$ cat config.mk
export PLATFORM = ihp-sg13g2
export DESIGN_NAME = uart_rx_fifo
export DESIGN_NICKNAME = d
export VERILOG_FILES = /design/src/rtl/uart_rx_fifo.sv
export SDC_FILE = /design/constraint.sdc
export NUM_CORES = 1
export LEC_CHECK = 0
export BUFFER_PORTS_ARGS = -buffer_cell sg13g2_buf_4
export CORE_ASPECT_RATIO = 0.6
export CORE_MARGIN = 20
export CORE_UTILIZATION = 57
export DETAILED_ROUTE_END_ITERATION = 7
export PLACE_DENSITY = 0.89
export SLEW_MARGIN = 30
export SYNTH_ARGS = -nofsm -noshare
export SYNTH_HDL_FRONTEND = slang
export SYNTH_SLANG_ARGS = --single-unit
export TNS_END_PERCENT = 50
$ cat constraint.sdc
create_clock -name clock -period 2.5 [get_ports clock]
set_input_delay 0.75 -clock clock [delete_from_list [all_inputs] [get_ports clock]]
set_output_delay 0.75 -clock clock [all_outputs]
set_load 0.1 [all_outputs]
$ cat src/rtl/uart_rx_fifo.sv
// Receive FIFO between the UART receiver and the CPU I/O read path.
// Captures one byte per rx_flag rising edge; the CPU pops via DATA_ADDR and controls via STAT_ADDR.
module uart_rx_fifo #(
    parameter int          DEPTH     = 8,
    parameter logic [7:0]  DATA_ADDR = 8'd252,
    parameter logic [7:0]  STAT_ADDR = 8'd248,
    parameter int          IRQ_LEVEL = 1
) (
    input  logic                       clock,
    input  logic                       reset_n,
    input  logic [7:0]                 rx_data,
    input  logic                       rx_flag,
    input  logic [7:0]                 access_addr,
    input  logic                       reg_w_en,
    input  logic                       mem_w_en,
    input  logic [7:0]                 w_data,
    output logic [7:0]                 fifo_data,
    output logic [7:0]                 fifo_status,
    output logic [$clog2(DEPTH):0]     fifo_count,
    output logic                       int_req
);
    localparam int AW = $clog2(DEPTH);
    localparam int CW = AW + 1;

    logic [7:0]    mem [DEPTH];
    logic [AW-1:0] wr_ptr, rd_ptr;
    logic [CW-1:0] count;
    logic          overflow;
    logic          rx_flag_q;

    logic          push_edge, pop_req, ctrl_wr, flush, clr_ovf;
    logic          push_ok, pop_ok, drop;
    logic          not_empty, full, irq_pending;
    logic [CW-1:0] next_count;
    logic [AW-1:0] next_wr_ptr, next_rd_ptr;
    logic          next_overflow;
    logic          unused_bits;

    assign unused_bits = ^w_data[6:1];

    always_comb begin
        not_empty   = (count != '0);
        full        = (count == CW'(DEPTH));
        irq_pending = (count >= CW'(IRQ_LEVEL));

        push_edge = rx_flag & ~rx_flag_q;
        pop_req   = reg_w_en & (access_addr == DATA_ADDR) & not_empty;
        ctrl_wr   = mem_w_en & (access_addr == STAT_ADDR);
        flush     = ctrl_wr & w_data[0];
        clr_ovf   = ctrl_wr & w_data[7];

        // A push into a full FIFO only fits when a pop frees the head in the same cycle.
        pop_ok  = pop_req & ~flush;
        push_ok = push_edge & ~flush & (~full | pop_req);
        drop    = push_edge & ~flush & full & ~pop_req;

        next_wr_ptr   = push_ok ? wr_ptr + 1'b1 : wr_ptr;
        next_rd_ptr   = flush ? wr_ptr : (pop_ok ? rd_ptr + 1'b1 : rd_ptr);
        next_count    = flush ? '0 : count + CW'(push_ok) - CW'(pop_ok);
        next_overflow = clr_ovf ? 1'b0 : (drop ? 1'b1 : overflow);

        fifo_data   = not_empty ? mem[rd_ptr] : 8'h00;
        fifo_status = {overflow, full, 3'b000, irq_pending, 1'b0, not_empty};
        fifo_count  = count;
    end

    always_ff @(posedge clock or negedge reset_n) begin
        if (!reset_n) begin
            wr_ptr    <= '0;
            rd_ptr    <= '0;
            count     <= '0;
            overflow  <= 1'b0;
            // Held high so a flag already asserted at reset release is not seen as an edge.
            rx_flag_q <= 1'b1;
            int_req   <= 1'b0;
        end else begin
            wr_ptr    <= next_wr_ptr;
            rd_ptr    <= next_rd_ptr;
            count     <= next_count;
            overflow  <= next_overflow;
            rx_flag_q <= rx_flag;
            int_req   <= (next_count >= CW'(IRQ_LEVEL));
        end
    end

    always_ff @(posedge clock) begin
        if (push_ok) begin
            mem[wr_ptr] <= rx_data;
        end
    end
endmodule
==> results of run 1 <==
==> routing by layer <==
metal	wire length [microns]	global-route usage, %
Metal4	118	0.0405
Metal5	0	0
Metal3	5320	12.2
Metal2	6270	17.8
==> through the flow <==
step	hold slack (ns)	std cells	util, %
final	0.295	404	76.4
after global routing	0.323	404	76.4
after CTS	0.297	404	76.4
after detailed placement	0.286	384	69.5
after global placement	0.282	384	69.5
after floorplan	0.259	348	-
==> cell usage in the layout, fill, tap and decap left out, types with 6 or more instances in the layout <==
cell | netlist | layout
nand2_1 | 17 | 17
mux4_1 | 16 | 16
and2_1 | 6 | 6
buf_16 | 0 | 16
inv_1 | 5 | 8
nor2_1 | 9 | 9
nand2b_1 | 9 | 9
mux2_1 | 65 | 65
buf_4 | 2 | 39
dfrbpq_1 | 77 | 77
buf_1 | 15 | 13
a21oi_1 | 12 | 12
tiehi | 1 | 64
nand2_2 | 6 | 6
==> worst reg2reg max path: cells and delay by family (launching register included) <==
| kind | cells | stage delay [ns] |
|---|---|---|
| AND/OR/NAND/NOR | 4 | 0.75 |
| flip-flops | 1 | 0.25 |
| AO/OA/AOI/OAI | 1 | 0.23 |
| buffers and inverters | 1 | 0.19 |
| multiplexers | 1 | 0.16 |
==> power breakdown <==
| group | internal (W) | switching, W | total, W |
|---|---|---|---|
| clock network | 0.000960 | 0.000394 | 0.00135 |
| registers | 0.00244 | 0.000237 | 0.00268 |
| logic | 0.000616 | 0.000788 | 0.00140 |
| total | 0.00402 | 0.00142 | 0.00544 |
==> registers in the layout, indices dropped and copies added (netlist names) <==
signal	cells
rx_flag_q	1
overflow	1
int_req	1
fifo_count	4
rd_ptr	3
wr_ptr	3
mem	64
==> worst paths after layout <==
| kind | start | endpoint | cells after the start |
|---|---|---|---|
| max | fifo_count[0] | fifo_data[2] | 5 |
| min | overflow | overflow | 2 |
| max reg2reg | fifo_count[0] | mem[7][1] | 7 |
| min reg2reg | overflow | overflow | 2 |
| max in group asynchronous | reset_n | wr_ptr[1] | 2 |
| min in group asynchronous | reset_n | fifo_count[0] | 1 |
==> synth_stat cells (all sizes together) <==
cell	n
a21oi	12
a221oi	4
a22oi	3
and2	6
and3	1
buf	18
dfrbpq	77
inv	5
mux2	65
mux4	16
nand2	23
nand2b	9
nand3	5
nand3b	3
nor2	9
nor2b	6
nor3	4
nor4	2
o21ai	3
or4	2
tiehi	1
tielo	1
xnor2	3
xor2	4
==> cell families after synthesis <==
| group | share of synthesized area [%] |
|---|---|
| other cells | 0.216 |
| xor+xnor | 1.51 |
| compound gates | 3.37 |
| flops | 56.0 |
| simple gates | 9.54 |
| mux | 26.6 |
| buf+inv | 2.80 |
==> layout make-up <==
cell class | instances | area, sq um
clock buffers | 17 | 749
clock inverters | 3 | 16.3
fillers | 429 | 2630
inverters | 5 | 27.2
multi-input cells | 180 | 2760
flip-flops and latches | 77 | 3770
tie cells | 68 | 494
repair buffers | 54 | 679
==> metrics.md, run 1 <==
| Metric | Value |
|---|---|
| Status | finished with violations |
| Violated checks | fanout limit |
| Drt drc | 0 |
| Top cells by area, synth | dfrbpq_1 (56%), mux2_1 (18%), mux4_1 (9.1%), nand2_1 (1.8%), buf_1 (1.6%) |
| Arr. time, crit path | 1.46 ns |
| DR vias/cell | 5.93 |
| Largest net degree at the start of global routing | 17 |
| Final standard cell area without fillers | 8500 sq um |
| Sequential-to-total area share from yosys stat | 56.0% |
| Maxcap violations | 0 |
| Routed WL | 11700 microns |
| Period minus WS final | 2.21 ns |
| Fin Setup TNS | 0 ns |
| Cell Chain, Critical Path | nor3_1 -> and2_1 -> buf_1 -> a21oi_1 -> buf_4 |
| # nets final | 432 |
| Total GRT Usage | 7.34% |
| Gr ovfl total | 0 |
| Maximum vdd drop | 7840 uV |
| Taps Inserted | 0 |
| Synth cell types | 29 |
| Unrepaired setup endpoints after global routing | no |
| Setup crit end kind | output port |
| Drt pass-1 iters | 4 |
| Delay of the slowest cell on the worst path | 0.24 ns |
| Worst Path Required | 1.75 ns |
| Yosys top cell by area | dfrbpq_1 |
| Worst-margin pin slew | 0.293 ns |
| Hpwl dp | 8720 microns |
| Worst slew margin | 88.3% |
| Slowest library cell on the worst path | nor3_1 |
| Delay-heaviest family, CP | simple AND/OR/NAND/NOR gates |
| Layout area overhead | 26.2% |
| Max Freq | 0.453 GHz |
| Setup WS post-layout | 0.294 ns |
| Die footprint | 22400 sq um |
| Total power | 0.00544 W |
| I/O Buffers | 39 |
| Initial antenna violation count | 0 |
| Post-DP Area | 7730 sq um |
| Mean area per synthesized cell | 23.9 sq um |
| DR iter-0 viols | 134 |
| Power per cell area | 640 nW/um^2 |
| Pleak | 234 nW |
| Vias in the first global route | 2653 |
| Final setup viols | 0 |
| Die height | 124 microns |
| #FFs+latches synth | 77 |
| Inserted Diodes | 0 |
| Max Slew Vio Count | 0 |
| Root Driver | buf_8 |
| Mapped Cells | 282 |
| Max-fanout violation count | 1 |
| Worst-case clock buffer depth | 2 |
| CTS H-tree depth | 4 |
| Clock sinks | 77 |
| Setup WS pre-CTS | 0.0714 ns |
| Synth warn | 1 |
| Clock transition at path regs | 0.03 ns |
| Wirelength per Cell | 29.0 microns |
| Crit path max fanout | 7 |
| Initial Util | 60.5% |
| Synth top area share | 56.0% |
| Fin crit share | 88.2% |
| Num CTS Buffers | 17 |
| Type of element launching the critical path | register |
| CTS resizes | 0 |
| Core ar. | 11100 sq um |
| First-pass GRT wire length | 18500 microns |
| Routability cong. | 0.484 |
| DR vias | 2397 |
| Hold Crit Class | register to register |
| Critical path type | register to output port |
| Skew-Pair Late Insertion Delay | 0.30 ns |
| Post-DRT Antenna Nets | 0 |
| Clk_skew | 0.00773 ns |
| Flop-to-flop setup slack | 0.81 ns |
| # hold bufs at CTS | 0 |
| Share of cells above drive strength 1 | 16.3% |
| CTS tree | built |
| Fin. Hold Viols | 0 |
| Post-CTS setup buffer count | 0 |
| Worst path bufs/invs | 2 |
| I/O pin cnt | 50 |
| Row cnt | 21 |
| Die W | 180 microns |
| Mapped cell area | 6740 sq um |
(Power assumes the default switching activity.)
==> inputs of run 2 (changes only) <==
- clock period: 2.5 -> 2.46 ns (I/O delays scaled with it)
==> run 2 against run 1 <==
  * The run still ends with fanout limit unresolved
  * Critical path depth unchanged
  * Final area increased by 0.26%
  * Clock-buffer cell count unchanged
  * Total power increased by 1.6%
  * Routed wire length decreased by 1.2%
  * Worst hold slack improved by 0.0025 ns
  * Clock skew increased by 0.0079 ns
  * Sequential cell count unchanged
  * Sequential power increased by 1%
  * Utilization increased by 0.20 points
  * Sequential share of layout area decreased by 0.11 points
  * Clock power about the same
==> metrics.md, run 2 (synthesized netlist as in run 1, its figures left out) <==
| Metric | Value |
|---|---|
| Taps Inserted | 0 |
| Root Driver | buf_8 |
| CTS resizes | 0 |
| Max Freq | 0.458 GHz |
| Most common cell after layout, fill and taps aside | dfrbpq_1 |
| Initial antenna violation count | 0 |
| Die footprint | 22400 sq um |
| CTS tree | built |
| Pleak | 235 nW |
| Largest net degree at the start of global routing | 17 |
| I/O pin cnt | 50 |
| Crit path max fanout | 7 |
| Violated checks | fanout limit |
| I/O Buffers | 39 |
| Clk_skew | 0.0156 ns |
| Row cnt | 21 |
| Arr. time, crit path | 1.45 ns |
| CTS H-tree depth | 4 |
| Delay of the slowest cell on the worst path | 0.24 ns |
| Final setup viols | 0 |
| Fillers | 427 |
| Cell count after placement | 385 |
| DR vias/cell | 5.92 |
| # hold bufs at CTS | 0 |
| Max-fanout violation count | 1 |
| Setup crit end kind | output port |
| Vias in the first global route | 2723 |
| Worst-case clock buffer depth | 2 |
| Hpwl dp | 8550 microns |
| Most frequent cells in the layout | dfrbpq_1 (77), mux2_1 (65), tiehi (64), buf_4 (39), nand2_1 (17) |
| Maximum vdd drop | 12100 uV |
| Worst slew margin | 87.2% |
| Unrepaired setup endpoints after global routing | no |
| Max FFs per register | 64 |
| Max Slew Vio Count | 0 |
| Drt pass-1 iters | 4 |
| Delay-heaviest family, CP | simple AND/OR/NAND/NOR gates |
| Fin. Hold Viols | 0 |
| Skew-Pair Late Insertion Delay | 0.30 ns |
| Fin Setup TNS | 0 ns |
| Num CTS Buffers | 17 |
| Type of element launching the critical path | register |
| Share of cells above drive strength 1 | 16.3% |
| Clock transition at path regs | 0.03 ns |
| Post-DP Area | 7750 sq um |
| Final standard cell area without fillers | 8520 sq um |
| # nets final | 433 |
| Drt drc | 0 |
| Clock sinks | 77 |
| Wirelength per Cell | 28.6 microns |
| Finished Layout Cells | 405 |
| Post-CTS setup buffer count | 0 |
| Slowest library cell on the worst path | dfrbpq_1 |
| Worst path bufs/invs | 2 |
| Inserted Diodes | 0 |
| Critical path type | register to output port |
| Post-DRT Antenna Nets | 0 |
| Period minus WS final | 2.18 ns |
| Total GRT Usage | 7.24% |
| Biggest register | mem |
| Layout area overhead | 26.5% |
| Die height | 124 microns |
| Fin crit share | 88.8% |
| First-pass GRT wire length | 18400 microns |
| Maxcap violations | 0 |
| Worst Path Required | 1.72 ns |
| Cell Chain, Critical Path | nor3_1 -> and2_1 -> buf_1 -> a21oi_1 -> buf_4 |
| Power per cell area | 648 nW/um^2 |
| Core ar. | 11100 sq um |
| Die W | 180 microns |
| Initial Util | 60.5% |
| DR iter-0 viols | 117 |
| Gr ovfl total | 0 |
| Worst-margin pin slew | 0.322 ns |
| Routed WL | 11600 microns |
| Routability cong. | 0.485 |
| Hold WS | 0.298 ns |
| Hold Crit Class | register to register |
| DR vias | 2398 |
| Status | finished with violations |
## run 2: layer usage
layer / share of wire, % / global-route usage, % / vias up / routed length (microns)
Metal5: 0.14 / 0 / - / 16
Metal4: 1.6 / 0 / 2 / 189
Metal3: 46 / 12.8 / 31 / 5360
Metal2: 52 / 16.6 / 1099 / 6010
Metal1: - / - / 1266 / -
## run 2: final timing paths
check | start | endpoint | slack [ns] | cells after the start
max in group asynchronous | reset_n | wr_ptr[1] | 1.50 | 2
min | overflow | overflow | 0.30 | 2
max | fifo_count[0] | fifo_data[7] | 0.28 | 5
min in group asynchronous | reset_n | fifo_count[2] | 0.65 | 1
max reg2reg | fifo_count[0] | mem[7][4] | 0.81 | 7
min reg2reg | overflow | overflow | 0.30 | 2
## run 2: per-stage QoR
| step | setup slack [ns] | power [W] | util [%] |
|---|---|---|---|
| floorplan | 0.180 | 0.00377 | - |
| global placement | 0.126 | 0.00411 | 69.7 |
| detailed placement | 0.0731 | 0.00415 | 69.7 |
| CTS | 0.261 | 0.00556 | 76.6 |
| global route | 0.190 | 0.00571 | 76.6 |
| finish | 0.275 | 0.00552 | 76.6 |
## run 2: area by class of cell
type                            count  area (sq um)  area share, %
Clock buffer                       17           749           8.80
Clock inverter                      3          16.3          0.192
Inverter                            5          27.2          0.319
Multi-Input combinational cell    180          2760           32.4
Sequential cell                    77          3770           44.3
Tie cell                           68           494           5.79
Timing Repair Buffer               55           700           8.22
## run 2: worst min-delay path, delay by kind of cell (launching register included)
family	cells	cell delay, ns
flops	1	0.18
simple gates	1	0.03
compound gates	1	0.05
## run 2: report_power, final
part           internal, W  switching [W]  total (W)
clock             0.000975       0.000403    0.00138
sequential         0.00248       0.000241    0.00272
combinational     0.000629       0.000793    0.00142
total              0.00409        0.00144    0.00552
==> inputs of run 3 (changes only) <==
- BUFFER_PORTS_ARGS: -buffer_cell sg13g2_buf_4 -> default
- CORE_UTILIZATION: 57 -> 61
- DONT_BUFFER_PORTS: default -> 1
==> run 3 against run 2 <==
  * Total power decreased by 12%
  * Sequential cell count unchanged
  * Fmax fell by 4.4%
  * Register-to-register slack lost 0.18 ns
  * The run still ends with fanout limit unresolved
  * Critical path depth did not move
  * Final area is 9.8% lower
==> metrics.md, run 3 (synthesized netlist as in run 1, its figures left out) <==
| Metric | Value |
|---|---|
| Delay-heaviest family, CP | buffers and inverters |
| Total GRT Usage | 7.88% |
| Wirelength per Cell | 31.8 microns |
| Die height | 121 microns |
| Critical path type | register to output port |
| Min-Delay Startpoint | mem[2][0] |
| Row cnt | 20 |
| CTS tree | built |
| Taps Inserted | 0 |
| Worst-margin pin slew | 0.516 ns |
| Skew-Pair Late Insertion Delay | 0.33 ns |
| Arr. time, crit path | 1.55 ns |
| Final setup viols | 0 |
| Hold Crit Class | register to register |
| Inserted Diodes | 0 |
| Violated checks | fanout limit |
| Final Util | 75.1% |
| Max Slew Vio Count | 0 |
| Initial Util | 65.8% |
| Crit path max fanout | 8 |
| Most frequent cells in the layout | dfrbpq_1 (77), mux2_1 (65), tiehi (64), nand2_1 (17), buf_1 (17) |
| Post-CTS setup buffer count | 0 |
| Core ar. | 10200 sq um |
| Hold WS | 0.318 ns |
| CTS H-tree depth | 4 |
| Gr ovfl total | 0 |
| Biggest register | mem |
| Initial antenna violation count | 0 |
| Clk_skew | 0.00352 ns |
| Status | finished with violations |
| Worst Path Required | 1.72 ns |
| Drt pass-1 iters | 4 |
| Cell Chain, Critical Path | buf_1 -> mux4_1 -> nand2_1 -> a21oi_1 -> buf_2 |
| Fin Setup TNS | 0 ns |
| Layout area overhead | 14.1% |
| I/O pin cnt | 50 |
| Power per cell area | 633 nW/um^2 |
| Setup crit end kind | output port |
| First-pass GRT wire length | 18100 microns |
| # hold bufs at CTS | 0 |
| Maximum vdd drop | 3430 uV |
| Post-DRT Antenna Nets | 0 |
| I/O Buffers | 0 |
| Delay of the slowest cell on the worst path | 0.32 ns |
| Root Driver | buf_4 |
| Largest net degree at the start of global routing | 17 |
| Drt drc | 0 |
| Critical R2R Launch | fifo_count[0] |
| Fin crit share | 92.9% |
| Max Freq | 0.438 GHz |
| CTS resizes | 0 |
| Clock transition at path regs | 0.03 ns |
| Maxcap violations | 0 |
| Pleak | 214 nW |
| CP startpoint | rd_ptr[1] |
| DR iter-0 viols | 150 |
| Clock sinks | 77 |
| DR vias | 2426 |
| Num CTS Buffers | 17 |
| DR vias/cell | 6.42 |
| Worst slew margin | 79.4% |
| Most common cell after layout, fill and taps aside | dfrbpq_1 |
| Max FFs per register | 64 |
| Worst-case clock buffer depth | 2 |
| Slowest library cell on the worst path | dfrbpq_1 |
| Routability cong. | 0.469 |
| # nets final | 406 |
| Die W | 176 microns |
| Vias in the first global route | 2592 |
| Type of element launching the critical path | register |
| Die footprint | 21300 sq um |
| Period minus WS final | 2.29 ns |
| Max-fanout violation count | 1 |
| Share of cells above drive strength 1 | 9.52% |
| Unrepaired setup endpoints after global routing | no |
| Routed WL | 12000 microns |
| Fin. Hold Viols | 0 |
| Worst path bufs/invs | 2 |
| Hpwl dp | 8610 microns |
[run 3: stage by stage]
| step | setup WS [ns] | power, W | area (sq um) | cells |
|---|---|---|---|---|
| 3_3_place_gp | 0.207 | 0.00399 | 7280 | 358 |
| 3_5_place_dp | 0.178 | 0.00405 | 7280 | 358 |
| 5_1_grt | 0.0700 | 0.00503 | 7680 | 378 |
| 4_1_cts | 0.147 | 0.00488 | 7680 | 378 |
| 2_1_floorplan | 0.180 | 0.00377 | 7210 | 348 |
| 6_report | 0.174 | 0.00486 | 7680 | 378 |
[run 3: worst reg2reg max path, stage delays in order (launching register included)]
cell	delay (ns)
dfrbpq_1	0.18
nor3_1	0.26
and2_1	0.20
inv_1	0.05
buf_2	0.31
a21oi_1	0.30
a22oi_1	0.18
xor2_1	0.14
nor2_1	0.08
[run 3: final cells by class]
cell class | instances | area [sq um]
multi-input cells | 180 | 2760
inverters | 5 | 27.2
clock buffers | 17 | 392
tie cells | 68 | 494
clock inverters | 3 | 16.3
repair buffers | 28 | 223
flip-flops and latches | 77 | 3770
fillers | 394 | 2550
[run 3: final timing paths]
path | slack, ns | endpoint | cells after the start
min in group asynchronous | 0.51 | rd_ptr[0] | 0
hold / removal | 0.32 | mem[2][0] | 1
setup reg to reg | 0.63 | fifo_count[2] | 8
setup / recovery | 0.17 | fifo_data[1] | 5
max in group asynchronous | 1.93 | overflow | 0
hold reg to reg | 0.32 | mem[2][0] | 1
[run 3: layer usage]
metal	GRT usage (%)	vias up	wire (microns)
Metal5	0	-	32
Metal2	19.3	1140	6270
Metal4	0.289	3	350
Metal3	12.8	67	5360
Metal1	-	1216	-
[run 3: report_power, final]
group          switching [W]  internal [W]
registers           0.000277       0.00248
logic               0.000764      0.000534
clock network       0.000313      0.000493
total                0.00135       0.00351
